===== config.mk =====
export PLATFORM = ihp-sg13g2
export DESIGN_NAME = count_sequencer
export DESIGN_NICKNAME = d
export VERILOG_FILES = /design/src/rtl/count_pkg.sv /design/src/rtl/up_down_step_counter.sv /design/src/rtl/count_sequencer.sv
export SDC_FILE = /design/constraint.sdc
export NUM_CORES = 1
export LEC_CHECK = 0
export ABC_AREA = 1
export BUFFER_PORTS_ARGS = -buffer_cell sg13g2_buf_4
export CAP_MARGIN = 40
export CORE_AREA = 25 25 88 91
export DETAILED_ROUTE_END_ITERATION = 10
export DIE_AREA = 0 0 113 116
export SLEW_MARGIN = 20
export SYNTH_ARGS = -nofsm -noshare
export SYNTH_HDL_FRONTEND = slang
export SYNTH_HIERARCHICAL = 1
export SYNTH_SLANG_ARGS = --single-unit
export TNS_END_PERCENT = 50

===== constraint.sdc =====
create_clock -name clock -period 1.6 [get_ports clock]
set_clock_uncertainty 0.15 [all_clocks]
set_input_delay 0.08 -clock clock [delete_from_list [all_inputs] [get_ports clock]]
set_output_delay 0.08 -clock clock [all_outputs]
set_load 0.01 [all_outputs]

===== src/rtl/count_pkg.sv =====
// count_pkg: shared opcode constants and FSM state encoding for count_sequencer
package count_pkg;
  localparam logic [1:0] OP_LOAD = 2'b00;
  localparam logic [1:0] OP_UP = 2'b01;
  localparam logic [1:0] OP_DOWN = 2'b10;
  localparam logic [1:0] OP_HOLD = 2'b11;
  typedef enum logic [1:0] {IDLE, RUN, DONE} state_t;
endpackage


===== src/rtl/up_down_step_counter.sv =====
// up_down_step_counter: loadable mod-2^WIDTH up/down counter; in clock,clear,load,load_value,step,up; out count,wrap (registered pulse after a wrapping step)
module up_down_step_counter #(
  parameter int WIDTH = 4
) (
  input  logic             clock,
  input  logic             clear,
  input  logic             load,
  input  logic [WIDTH-1:0] load_value,
  input  logic             step,
  input  logic             up,
  output logic [WIDTH-1:0] count,
  output logic             wrap
);
  always_ff @(posedge clock)
    if (clear) begin
      count <= '0;
      wrap <= 1'b0;
    end else begin
      wrap <= !load && step && (up ? &count : ~|count);
      count <= load ? load_value : step ? (up ? count + 1'b1 : count - 1'b1) : count;
    end
endmodule


===== src/rtl/count_sequencer.sv =====
// count_sequencer: command FSM (LOAD/UP/DOWN/HOLD) over a step counter; in clock,clear,cmd_valid,cmd_op,cmd_data,abort; out cmd_ready,count,busy,done,wrap
module count_sequencer
  import count_pkg::*;
#(
  parameter int WIDTH = 4
) (
  input  logic             clock,
  input  logic             clear,
  input  logic             cmd_valid,
  output logic             cmd_ready,
  input  logic [1:0]       cmd_op,
  input  logic [WIDTH-1:0] cmd_data,
  input  logic             abort,
  output logic [WIDTH-1:0] count,
  output logic             busy,
  output logic             done,
  output logic             wrap
);
  state_t state;
  logic [WIDTH-1:0] remaining;
  logic up;
  logic accept;
  logic step;
  assign cmd_ready = state == IDLE;
  assign accept = cmd_valid && cmd_ready;
  assign step = state == RUN && !abort;
  up_down_step_counter #(.WIDTH(WIDTH)) u_ctr (
    .clock(clock),
    .clear(clear),
    .load(accept && cmd_op == OP_LOAD),
    .load_value(cmd_data),
    .step(step),
    .up(up),
    .count(count),
    .wrap(wrap)
  );
  always_ff @(posedge clock)
    if (clear) begin
      state <= IDLE;
      remaining <= '0;
      up <= 1'b0;
      done <= 1'b0;
      busy <= 1'b0;
    end else
      case (state)
        IDLE:
          if (cmd_valid) begin
            busy <= 1'b1;
            if ((cmd_op == OP_UP || cmd_op == OP_DOWN) && cmd_data != '0) begin
              state <= RUN;
              remaining <= cmd_data;
              up <= cmd_op == OP_UP;
            end else begin
              state <= DONE;
              done <= 1'b1;
            end
          end
        RUN: begin
          if (!abort) remaining <= remaining - 1'b1;
          if (abort || remaining == WIDTH'(1)) begin
            state <= DONE;
            done <= 1'b1;
          end
        end
        DONE: begin
          state <= IDLE;
          done <= 1'b0;
          busy <= 1'b0;
        end
        default: state <= IDLE;
      endcase
endmodule


==> impl_metrics.json, run 1 <==
{
  "run_status": "completed",
  "ys_top_cells_by_count": "sg13g2_a21oi_1, sg13g2_dfrbpq_1, sg13g2_nand2_1, sg13g2_nor2_1, sg13g2_inv_1",
  "drv_cap": 0,
  "grt_antenna_before_repair": 0,
  "synth-seq-area-share": 0.425,
  "nNetsFinal": 177,
  "top_level_ports": 18,
  "main_combinational_cell_family_by_area_after_synthesis": "simple AND/OR/NAND/NOR gates",
  "antenna-diode-count": 0,
  "netlist_top_cells_area": "sg13g2_dfrbpq_1, sg13g2_a21oi_1, sg13g2_nand2_1",
  "synth_top_cell_area_share": 0.425,
  "numClockSinks": 14,
  "synth.lib_cells_used.distinct": 19,
  "final-setup-viol-count": 0,
  "drtPass1Iterations": 4,
  "worst-endpoint-required_ns": 1.51,
  "final.period_utilization": 0.807,
  "placed_wire_length_estimate_um": 2540,
  "dieArea_sq_um": 13100,
  "timing.critical_path.to_type": "register",
  "unrepaired_setup_endpoints_after_global_routing": "no",
  "avgRoutedWirePerCell_um": 18.4,
  "areaGrowthSynthToFinish_pct": 31.2,
  "post_synth_and_or_nand_nor_area_fraction": 0.294,
  "core_region_area_sq_um": 4010,
  "drc_errors": 0,
  "mapped_cells": 122,
  "hp-class": "in -> reg",
  "worst-path-max-fanout": 5,
  "first_global_vias": 934,
  "synth_compound_area_frac": 0.199,
  "worst_slack_ns": 0.309,
  "placementRows": 17,
  "pin_count_of_the_biggest_net_entering_global_routing": 9,
  "period_minus_slack_ns": 1.29,
  "crit_path_start_kind": "register",
  "drive_gt1_frac": 0.194,
  "place_congestion": 0.487,
  "final-instance-count-excl-fill": 165,
  "max_fanout_violation_count": 0,
  "vias_per_cell": 5.42,
  "cts.root.buffer_cell": "sg13g2_buf_2",
  "synth-xor-area-share": 0.00899,
  "hold_fails_final_rpt": 0,
  "detail_route.wirelength_um": 3030,
  "buffer_ports.inserted": 17,
  "cp.arrival_ns": 1.20,
  "ir_worst_vdd_mv": 2.53,
  "placed_cells": 155,
  "first_iter_violations": 51,
  "syn_area_per_cell_sq_um": 13.2,
  "die_w_um": 113,
  "placement.setup.worst_slack_ns": 0.334,
  "synth_warnings": 4,
  "yosys-mux-area-fraction": 0,
  "path_class": "reg -> reg",
  "grt_pass1_wl_um": 5220,
  "fillers": 240,
  "detail_route_antenna_nets": 0,
  "cts_resized": 0,
  "grt_overflow": 0,
  "synth_area_sq_um": 1610,
  "actual_slew_at_the_worst_max_slew_pin_ns": 0.215,
  "post-synth-top-count-cell": "sg13g2_a21oi_1",
  "clk_latency_ns": 0.17,
  "fin_total_pwr_uw": 910,
  "cts_buffer_depth": 2,
  "power.static_leakage_uw": 0.129,
  "cts-htree-levels": 1,
  "fmax_ghz": 0.774,
  "tritoncts": "done",
  "aggregate_global_route_resource_usage": 0.0351,
  "max-slew-margin-rel": 0.914,
  "n_tap_cell": 0,
  "setup-tns-final_ns": 0,
  "layout_utilization": 0.529,
  "slew_viol_final": 0,
  "cts_inserted_buffers": 3,
  "synth-main-ff-cell": "sg13g2_dfrbpq_1",
  "route.vias.total": 895,
  "power.density_cell_area_nw_per_um2": 429,
  "synth_top_cell_by_area": "sg13g2_dfrbpq_1",
  "die_height_um": 116,
  "floorplan.initialDensity": 0.403,
  "cts.reportedPaths.clkPinSlew_ns": 0.08,
  "ys_seq_elements": 14
}
==> through the flow <==
step | hold slack (ns) | cell area [sq um]
floorplan | -0.0173 | 1700
global placement | 0.0831 | 1980
detailed placement | 0.0822 | 1980
CTS | 0.0223 | 2120
global route | 0.00838 | 2120
finish | 0.0307 | 2120
==> registers in the layout, summed over array words and instances, names as in the netlist <==
signal	cells
u_ctr/count	4
state	2
up	1
done	1
busy	1
u_ctr/wrap	1
remaining	4
==> kinds of logic (layout without fill, tap and decap cells) <==
group / Yosys count / after routing
buf+inv: 16 / 47
other cells: 2 / 14
xor+xnor: 1 / 1
simple gates: 56 / 56
compound gates: 33 / 33
flops: 14 / 14
==> final timing paths <==
| kind | slack (ns) | endpoint | cells after the start | from |
|---|---|---|---|---|
| worst max-delay path | 0.31 | u_ctr/count[2]$_SDFFE_PP0P_ | 7 | state[1]$_SDFFE_PP0P_ |
| worst min-delay path | 0.03 | u_ctr/count[0]$_SDFFE_PP0P_ | 3 | cmd_data[0] |
| worst max register to register | 0.31 | u_ctr/count[2]$_SDFFE_PP0P_ | 7 | state[1]$_SDFFE_PP0P_ |
| worst min register to register | 0.16 | remaining[3]$_SDFFE_PP0P_ | 2 | remaining[3]$_SDFFE_PP0P_ |
==> cell usage in the layout (no fill, tap or decap) <==
cell type / n
sg13g2_dfrbpq_1: 14
sg13g2_and3_1: 1
sg13g2_nor2_2: 3
sg13g2_nand2b_1: 4
sg13g2_a22oi_1: 6
sg13g2_o21ai_1: 10
sg13g2_nand2_1: 14
sg13g2_xor2_1: 1
sg13g2_nor2b_1: 3
sg13g2_nand3_1: 4
sg13g2_nor3_1: 8
sg13g2_a221oi_1: 1
sg13g2_tiehi: 14
sg13g2_inv_4: 3
sg13g2_nand2_2: 5
sg13g2_buf_2: 3
sg13g2_buf_4: 17
sg13g2_dlygate4sd3_1: 7
sg13g2_nor2_1: 14
sg13g2_a21oi_1: 15
sg13g2_a21oi_2: 1
sg13g2_inv_1: 13
sg13g2_buf_1: 4
==> worst max-delay path: stages (launching register included) <==
cell             delay, ns
sg13g2_dfrbpq_1       0.26
sg13g2_nor2_2         0.12
sg13g2_nand2_2        0.09
sg13g2_nor3_1         0.16
sg13g2_buf_1          0.16
sg13g2_nor2_1         0.08
sg13g2_a22oi_1        0.08
sg13g2_a21oi_1        0.08
==> repair_timing <==
item | 4_1_cts | 5_1_grt
hold buffers | 7 | 0
endpoints found under the hold margin | 9 | 0
setup buffers | 0 | 0
==> layer usage <==
metal / track usage / up-vias / share of wire / wire length (um)
Metal4: 0 / 0 / 0.017 / 50
Metal2: 0.0858 / 391 / 0.52 / 1570
Metal1: - / 490 / - / -
Metal3: 0.0571 / 14 / 0.46 / 1410
Metal5: 0 / - / 0 / 0
==> report_power, final <==
group          switching, uW  internal (uW)
logic                    125            110
registers               37.7            531
clock network           67.3           37.8
==> cell type report <==
cell class / count / area (sq um) / share of cell area
inverters: 16 / 103 / 0.0488
multi-input cells: 90 / 811 / 0.383
repair buffers: 28 / 390 / 0.184
tie cells: 14 / 102 / 0.0479
clock buffers: 3 / 27.2 / 0.0128
flip-flops and latches: 14 / 686 / 0.324
No activity file was read; power rests on OpenSTA's default activity.
==> run 2, diff against run 1 <==
--- a/config.mk
+++ b/config.mk
@@ -5,12 +5,13 @@
 export SDC_FILE = /design/constraint.sdc
 export NUM_CORES = 1
 export LEC_CHECK = 0
-export ABC_AREA = 1
+export ABC_AREA = 0
 export BUFFER_PORTS_ARGS = -buffer_cell sg13g2_buf_4
 export CAP_MARGIN = 40
 export CORE_AREA = 25 25 88 91
 export DETAILED_ROUTE_END_ITERATION = 10
 export DIE_AREA = 0 0 113 116
+export PLACE_DENSITY = 0.67
 export SLEW_MARGIN = 20
 export SYNTH_ARGS = -nofsm -noshare
 export SYNTH_HDL_FRONTEND = slang
==> constraint.sdc (replaced) <==
create_clock -name clock -period 1.1 [get_ports clock]
set_clock_uncertainty 0.15 [all_clocks]
set_input_delay 0.055 -clock clock [delete_from_list [all_inputs] [get_ports clock]]
set_output_delay 0.055 -clock clock [all_outputs]
set_load 0.01 [all_outputs]
==> impl_metrics.json, run 2 <==
{
  "run_status": "finished, violations left",
  "violations": "negative hold slack, negative setup slack",
  "place_area_sq_um": 2140,
  "path_class": "reg -> reg",
  "ir_worst_vdd_mv": 4.48,
  "drtPass1Iterations": 4,
  "netlist_top_cells_area": "sg13g2_dfrbpq_1, sg13g2_a21oi_1, sg13g2_o21ai_1",
  "detail_route.wirelength_um": 3530,
  "synth-xor-area-share": 0.0342,
  "power.static_leakage_uw": 0.116,
  "most_common_cell_after_layout_fill_and_taps_aside": "sg13g2_buf_4",
  "hold_fails_final_rpt": 1,
  "mapped_cells": 117,
  "grt_antenna_before_repair": 0,
  "timing.critical_path.slowest_cell_delay_ns": 0.23,
  "rr_worst_depth": 5,
  "final.period_utilization": 1.00,
  "critical_path.cell_chain": "nor2b_2 > nor2b_2 > and3_1 > o21ai_1 > a21oi_1",
  "ys_top_cells_by_count": "sg13g2_dfrbpq_1, sg13g2_a21oi_1, sg13g2_o21ai_1",
  "clk_latency_ns": 0.18,
  "timing.critical_path.to_type": "register",
  "detail_route_antenna_nets": 0,
  "antenna-diode-count": 0,
  "dieArea_sq_um": 13100,
  "tritoncts": "done",
  "worst_slack_ns": -0.000539,
  "n_tap_cell": 0,
  "hold_ws_ns": -0.0175,
  "critical_path.top_delay_family": "simple AND/OR/NAND/NOR gates",
  "yosys-mux-area-fraction": 0.0320,
  "core_region_area_sq_um": 4010,
  "grt_overflow": 0,
  "areaGrowthSynthToFinish_pct": 38.0,
  "synth-seq-area-share": 0.403,
  "ys_seq_elements": 14,
  "drive_gt1_frac": 0.209,
  "drc_errors": 0,
  "fmax_ghz": 0.909,
  "numClockSinks": 14,
  "crit_top_cell": "sg13g2_nor2b_2",
  "pin_count_of_the_biggest_net_entering_global_routing": 9,
  "nNetsFinal": 183,
  "setup-tns-final_ns": -0.000539,
  "place_congestion": 0.502,
  "floorplan.initialDensity": 0.424,
  "synth_warnings": 4,
  "synth_top_cell_area_share": 0.403,
  "cts_inserted_buffers": 3,
  "timing.critical_path.depth": 5,
  "placement.setup.worst_slack_ns": 0.0240,
  "synth.lib_cells_used.distinct": 29,
  "post-synth-top-count-cell": "sg13g2_dfrbpq_1",
  "critical_path_buf_inv_count": 0,
  "buffer_ports.inserted": 17,
  "cts_buffer_depth": 2,
  "drv_cap": 0,
  "hp-class": "in -> reg",
  "synth_compound_area_frac": 0.174,
  "critPathSlowestCell": "sg13g2_dfrbpq_2",
  "fillers": 234,
  "slew_viol_final": 0,
  "max_fanout_violation_count": 0,
  "cts.reportedPaths.clkPinSlew_ns": 0.09,
  "main_combinational_cell_family_by_area_after_synthesis": "simple AND/OR/NAND/NOR gates",
  "cp.arrival_ns": 1.01,
  "post_synth_and_or_nand_nor_area_fraction": 0.316,
  "synth_area_sq_um": 1700,
  "top_level_ports": 18,
  "cts-htree-levels": 1,
  "post-route-cell-area_sq_um": 2350,
  "actual_slew_at_the_worst_max_slew_pin_ns": 0.302,
  "aggregate_global_route_resource_usage": 0.0374,
  "die_w_um": 113,
  "unrepaired_setup_endpoints_after_global_routing": "yes",
  "first_global_vias": 914,
  "crit_path_start_kind": "register",
  "worstHoldPathCells": 4,
  "synth-main-ff-cell": "sg13g2_dfrbpq_1",
  "max-slew-margin-rel": 0.879,
  "cts.root.buffer_cell": "sg13g2_buf_2",
  "largest_registers": "remaining: 4 flops, u_ctr/count: 4 flops, state: 2 flops",
  "first_iter_violations": 75,
  "synth_top_cell_by_area": "sg13g2_dfrbpq_1",
  "grt_pass1_wl_um": 5520,
  "worst-endpoint-required_ns": 1.01,
  "period_minus_slack_ns": 1.10,
  "most-common-layout-cells": "sg13g2_buf_4, sg13g2_tiehi, sg13g2_buf_1, sg13g2_o21ai_1, sg13g2_a21oi_1",
  "die_height_um": 116,
  "route.vias.total": 967,
  "power.density_cell_area_nw_per_um2": 540,
  "final-setup-viol-count": 1,
  "vias_per_cell": 5.62,
  "placed_wire_length_estimate_um": 2740,
  "placementRows": 17,
  "worst-path-max-fanout": 6,
  "avgRoutedWirePerCell_um": 20.5,
  "syn_area_per_cell_sq_um": 14.5
}
[run 2: cell types whose count changed after synthesis, moves of 4 or more]
cell,before,now
sg13g2_nor3_1,8,2
sg13g2_and3_1,1,5
sg13g2_nand2_1,14,10
sg13g2_nand2_2,5,0
sg13g2_nor2_1,14,6
[run 2: worst register-to-register path, delay by kind of cell (launching register included)]
| family | cells | stage delay, ns |
|---|---|---|
| simple gates | 3 | 0.46 |
| flops | 1 | 0.23 |
| compound gates | 2 | 0.14 |
[run 2: cell type report]
| type | count | area, sq um | area share |
|---|---|---|---|
| Multi-Input combinational cell | 91 | 969 | 0.413 |
| Timing Repair Buffer | 39 | 492 | 0.210 |
| Clock buffer | 4 | 34.5 | 0.0147 |
| Tie cell | 14 | 102 | 0.0433 |
| Sequential cell | 14 | 693 | 0.295 |
| Inverter | 10 | 56.2 | 0.0240 |
[run 2: logic make-up (layout without fill, tap and decap cells)]
| group | Yosys count | after routing |
|---|---|---|
| flip-flops | 14 | 14 |
| XOR/XNOR | 4 | 4 |
| AO/OA/AOI/OAI | 30 | 30 |
| other | 2 | 14 |
| buffers and inverters | 10 | 53 |
| multiplexers | 3 | 3 |
| AND/OR/NAND/NOR | 54 | 54 |
[run 2: per-stage QoR]
step	power, uW	instances	utilization	hold slack (ns)
after floorplan	965	129	-	-0.0423
after global placement	1080	157	0.533	0.0743
after detailed placement	1080	157	0.533	0.0724
after CTS	1260	165	0.559	-0.135
after global routing	1330	172	0.585	0.00440
final	1270	172	0.585	-0.0175
[run 2: final timing paths]
path                         startpoint                          end  slack [ns]
setup / recovery  state[0]$_SDFFE_PP0P_  u_ctr/count[1]$_SDFFE_PP0P_     -0.0005
setup reg to reg  state[0]$_SDFFE_PP0P_  u_ctr/count[1]$_SDFFE_PP0P_     -0.0005
hold / removal                    clear    remaining[0]$_SDFFE_PP0P_       -0.02
hold reg to reg       busy$_SDFFE_PP0P_            busy$_SDFFE_PP0P_        0.15
[run 2: layer usage]
metal | wire length, um | share of wire | global-route usage
Metal2 | 2010 | 0.57 | 0.0981
Metal3 | 1440 | 0.41 | 0.0557
Metal4 | 82 | 0.023 | 0
Metal5 | 0 | 0 | 0
[run 2: timing repair]
action | 4_1_cts | 5_1_grt
endpoints found under the hold margin | 11 | 7
pin swaps | 0 | 3
setup endpoints to repair | 3 | 10
hold buffers | 4 | 5
setup buffers | 0 | 2
resized for setup | 2 | 4
[run 2: power by group]
group | switching (uW) | total [uW] | internal (uW)
Clock | 112 | 177 | 65.4
Combinational | 142 | 309 | 167
Sequential | 34.4 | 781 | 746
Total | 288 | 1270 | 979
==> run 3, diff against run 2 <==
--- a/config.mk
+++ b/config.mk
@@ -8,10 +8,12 @@
 export ABC_AREA = 0
 export BUFFER_PORTS_ARGS = -buffer_cell sg13g2_buf_4
 export CAP_MARGIN = 40
-export CORE_AREA = 25 25 88 91
+export CELL_PAD_IN_SITES_DETAIL_PLACEMENT = 1
+export CELL_PAD_IN_SITES_GLOBAL_PLACEMENT = 1
+export CORE_MARGIN = 25
+export CORE_UTILIZATION = 39
 export DETAILED_ROUTE_END_ITERATION = 10
-export DIE_AREA = 0 0 113 116
-export PLACE_DENSITY = 0.67
+export PLACE_DENSITY_LB_ADDON = 0.1
 export SLEW_MARGIN = 20
 export SYNTH_ARGS = -nofsm -noshare
 export SYNTH_HDL_FRONTEND = slang
==> constraint.sdc (replaced) <==
create_clock -name clock -period 1.1 [get_ports clock]
set_clock_uncertainty 0.15 [all_clocks]
set_input_delay 0.055 -clock clock [delete_from_list [all_inputs] [get_ports clock]]
set_output_delay 0.055 -clock clock [all_outputs]
set_load 0.05 [all_outputs]
==> impl_metrics.json, run 3 (same netlist as run 2, synthesis figures left out) <==
{
  "nNetsFinal": 187,
  "fmax_ghz": 0.902,
  "core_region_area_sq_um": 4190,
  "grt_antenna_before_repair": 0,
  "antenna-diode-count": 0,
  "first_iter_violations": 91,
  "largest_registers": "remaining: 4 flops, u_ctr/count: 4 flops, state: 2 flops",
  "power.static_leakage_uw": 0.107,
  "max-slew-margin-rel": 0.882,
  "vias_per_cell": 5.94,
  "ir_worst_vdd_mv": 3.45,
  "drtPass1Iterations": 4,
  "hp-class": "in -> reg",
  "drc_errors": 0,
  "drv_cap": 0,
  "run_status": "finished, violations left",
  "hold_fails_final_rpt": 0,
  "most-common-layout-cells": "sg13g2_buf_1, sg13g2_buf_4, sg13g2_tiehi",
  "top_level_ports": 18,
  "setup.reg_to_reg.worst_slack_ns": -0.009,
  "rr_worst_depth": 6,
  "clk_latency_ns": 0.18,
  "cp.arrival_ns": 1.02,
  "final-setup-viol-count": 6,
  "aggregate_global_route_resource_usage": 0.0401,
  "actual_slew_at_the_worst_max_slew_pin_ns": 0.295,
  "final-instance-count-excl-fill": 176,
  "placed_cells": 158,
  "die_height_um": 116,
  "slew_viol_final": 0,
  "cts-htree-levels": 1,
  "detail_route_antenna_nets": 0,
  "route.vias.total": 1045,
  "numClockSinks": 14,
  "multi_input_comb_area_sq_um": 991,
  "unrepaired_setup_endpoints_after_global_routing": "yes",
  "timing.critical_path.to_type": "register",
  "avgRoutedWirePerCell_um": 24.1,
  "power.density_cell_area_nw_per_um2": 564,
  "seq_area_sq_um": 691,
  "worst_r2r_startpoint": "state[1]$_SDFFE_PP0P_",
  "worst_slack_ns": -0.00869,
  "cts_buffer_depth": 2,
  "final.period_utilization": 1.01,
  "drive_gt1_frac": 0.222,
  "crit_path_start": "state[1]$_SDFFE_PP0P_",
  "tritoncts": "done",
  "worst_r2r_endpoint": "u_ctr/count[3]$_SDFFE_PP0P_",
  "placed_wire_length_estimate_um": 3060,
  "buffer_ports.inserted": 17,
  "period_minus_slack_ns": 1.11,
  "path_class": "reg -> reg",
  "placementRows": 17,
  "max_fanout_violation_count": 0,
  "first_global_vias": 986,
  "fillers": 304,
  "place_congestion": 0.453,
  "grt_pass1_wl_um": 6320,
  "detail_route.wirelength_um": 4250,
  "cts.reportedPaths.clkPinSlew_ns": 0.09,
  "fin_total_pwr_uw": 1350,
  "dieArea_sq_um": 13500,
  "n_tap_cell": 0,
  "crit_path_start_kind": "register",
  "areaGrowthSynthToFinish_pct": 40.9,
  "worst-path-max-fanout": 5,
  "cts.root.buffer_cell": "sg13g2_buf_2",
  "pin_count_of_the_biggest_net_entering_global_routing": 9,
  "cts_inserted_buffers": 3,
  "floorplan.initialDensity": 0.405,
  "worst-endpoint-required_ns": 1.02,
  "violations": "negative setup slack",
  "grt_overflow": 0,
  "worstSetupEndpoint": "u_ctr/count[3]$_SDFFE_PP0P_",
  "die_w_um": 116
}
-- run 3: changes by cell type in the layout (fill, tap and decap cells not counted), sizes merged --
| cell | delta |
|---|---|
| dlygate4sd3 | -3 |
| buf | +7 |
-- run 3: cell type report --
| cell class | instances | area share |
|---|---|---|
| Clock buffer | 4 | 0.0144 |
| Inverter | 10 | 0.0258 |
| Multi-Input combinational cell | 91 | 0.414 |
| Tie cell | 14 | 0.0424 |
| Sequential cell | 14 | 0.289 |
| Timing Repair Buffer | 43 | 0.215 |
-- run 3: worst min-delay path by stage --
stage,from,cells past startpoint,to
floorplan,clear,1,u_ctr/count[0]$_SDFFE_PP0P_
global route,cmd_data[1],4,remaining[1]$_SDFFE_PP0P_
CTS,cmd_data[3],4,u_ctr/count[3]$_SDFFE_PP0P_
global placement,clear,2,u_ctr/count[0]$_SDFFE_PP0P_
detailed placement,clear,2,u_ctr/count[0]$_SDFFE_PP0P_
finish,cmd_data[1],4,remaining[1]$_SDFFE_PP0P_
-- run 3: per-layer routing --
| metal | share of wire | up-vias | GRT usage | wire (um) |
|---|---|---|---|---|
| Metal3 | 0.35 | 24 | 0.0473 | 1480 |
| Metal1 | - | 531 | - | - |
| Metal2 | 0.63 | 490 | 0.122 | 2680 |
| Metal4 | 0.021 | 0 | 0 | 89 |
| Metal5 | 0 | - | 0 | 0 |
-- run 3: critical path: stages (launching register included) --
cell and delay, ns:
sg13g2_dfrbpq_2 0.23, sg13g2_or2_1 0.16, sg13g2_nor4_2 0.12, sg13g2_buf_2 0.14
sg13g2_and2_1 0.09, sg13g2_o21ai_1 0.07, sg13g2_o21ai_1 0.04
-- run 3: timing repair --
item / CTS / global route
hold buffers: 6 / 0
setup endpoints to repair: 7 / 11
pin swaps: 1 / 8
setup buffers: 1 / 7
gates resized for setup: 7 / 3
hold endpoints to repair: 11 / 0
-- run 3: through the flow --
stage,hold WS (ns),utilization,TNS (ns),cell area (sq um),worst slack [ns]
detailed placement,0.0783,0.510,-0.00493,2140,-0.00493
floorplan,-0.0423,-,-0.0447,1810,-0.0331
CTS,0.00720,0.552,-0.0320,2320,-0.0148
global route,0.0119,0.571,-0.667,2400,-0.0846
global placement,0.0767,0.510,0,2140,0.0112
finish,0.00966,0.571,-0.0291,2400,-0.00869
-- run 3: where the power goes --
group / internal (uW) / switching [uW] / total [uW]
clock: 65.6 / 120 / 185
combinational: 177 / 206 / 383
sequential: 745 / 36.1 / 781
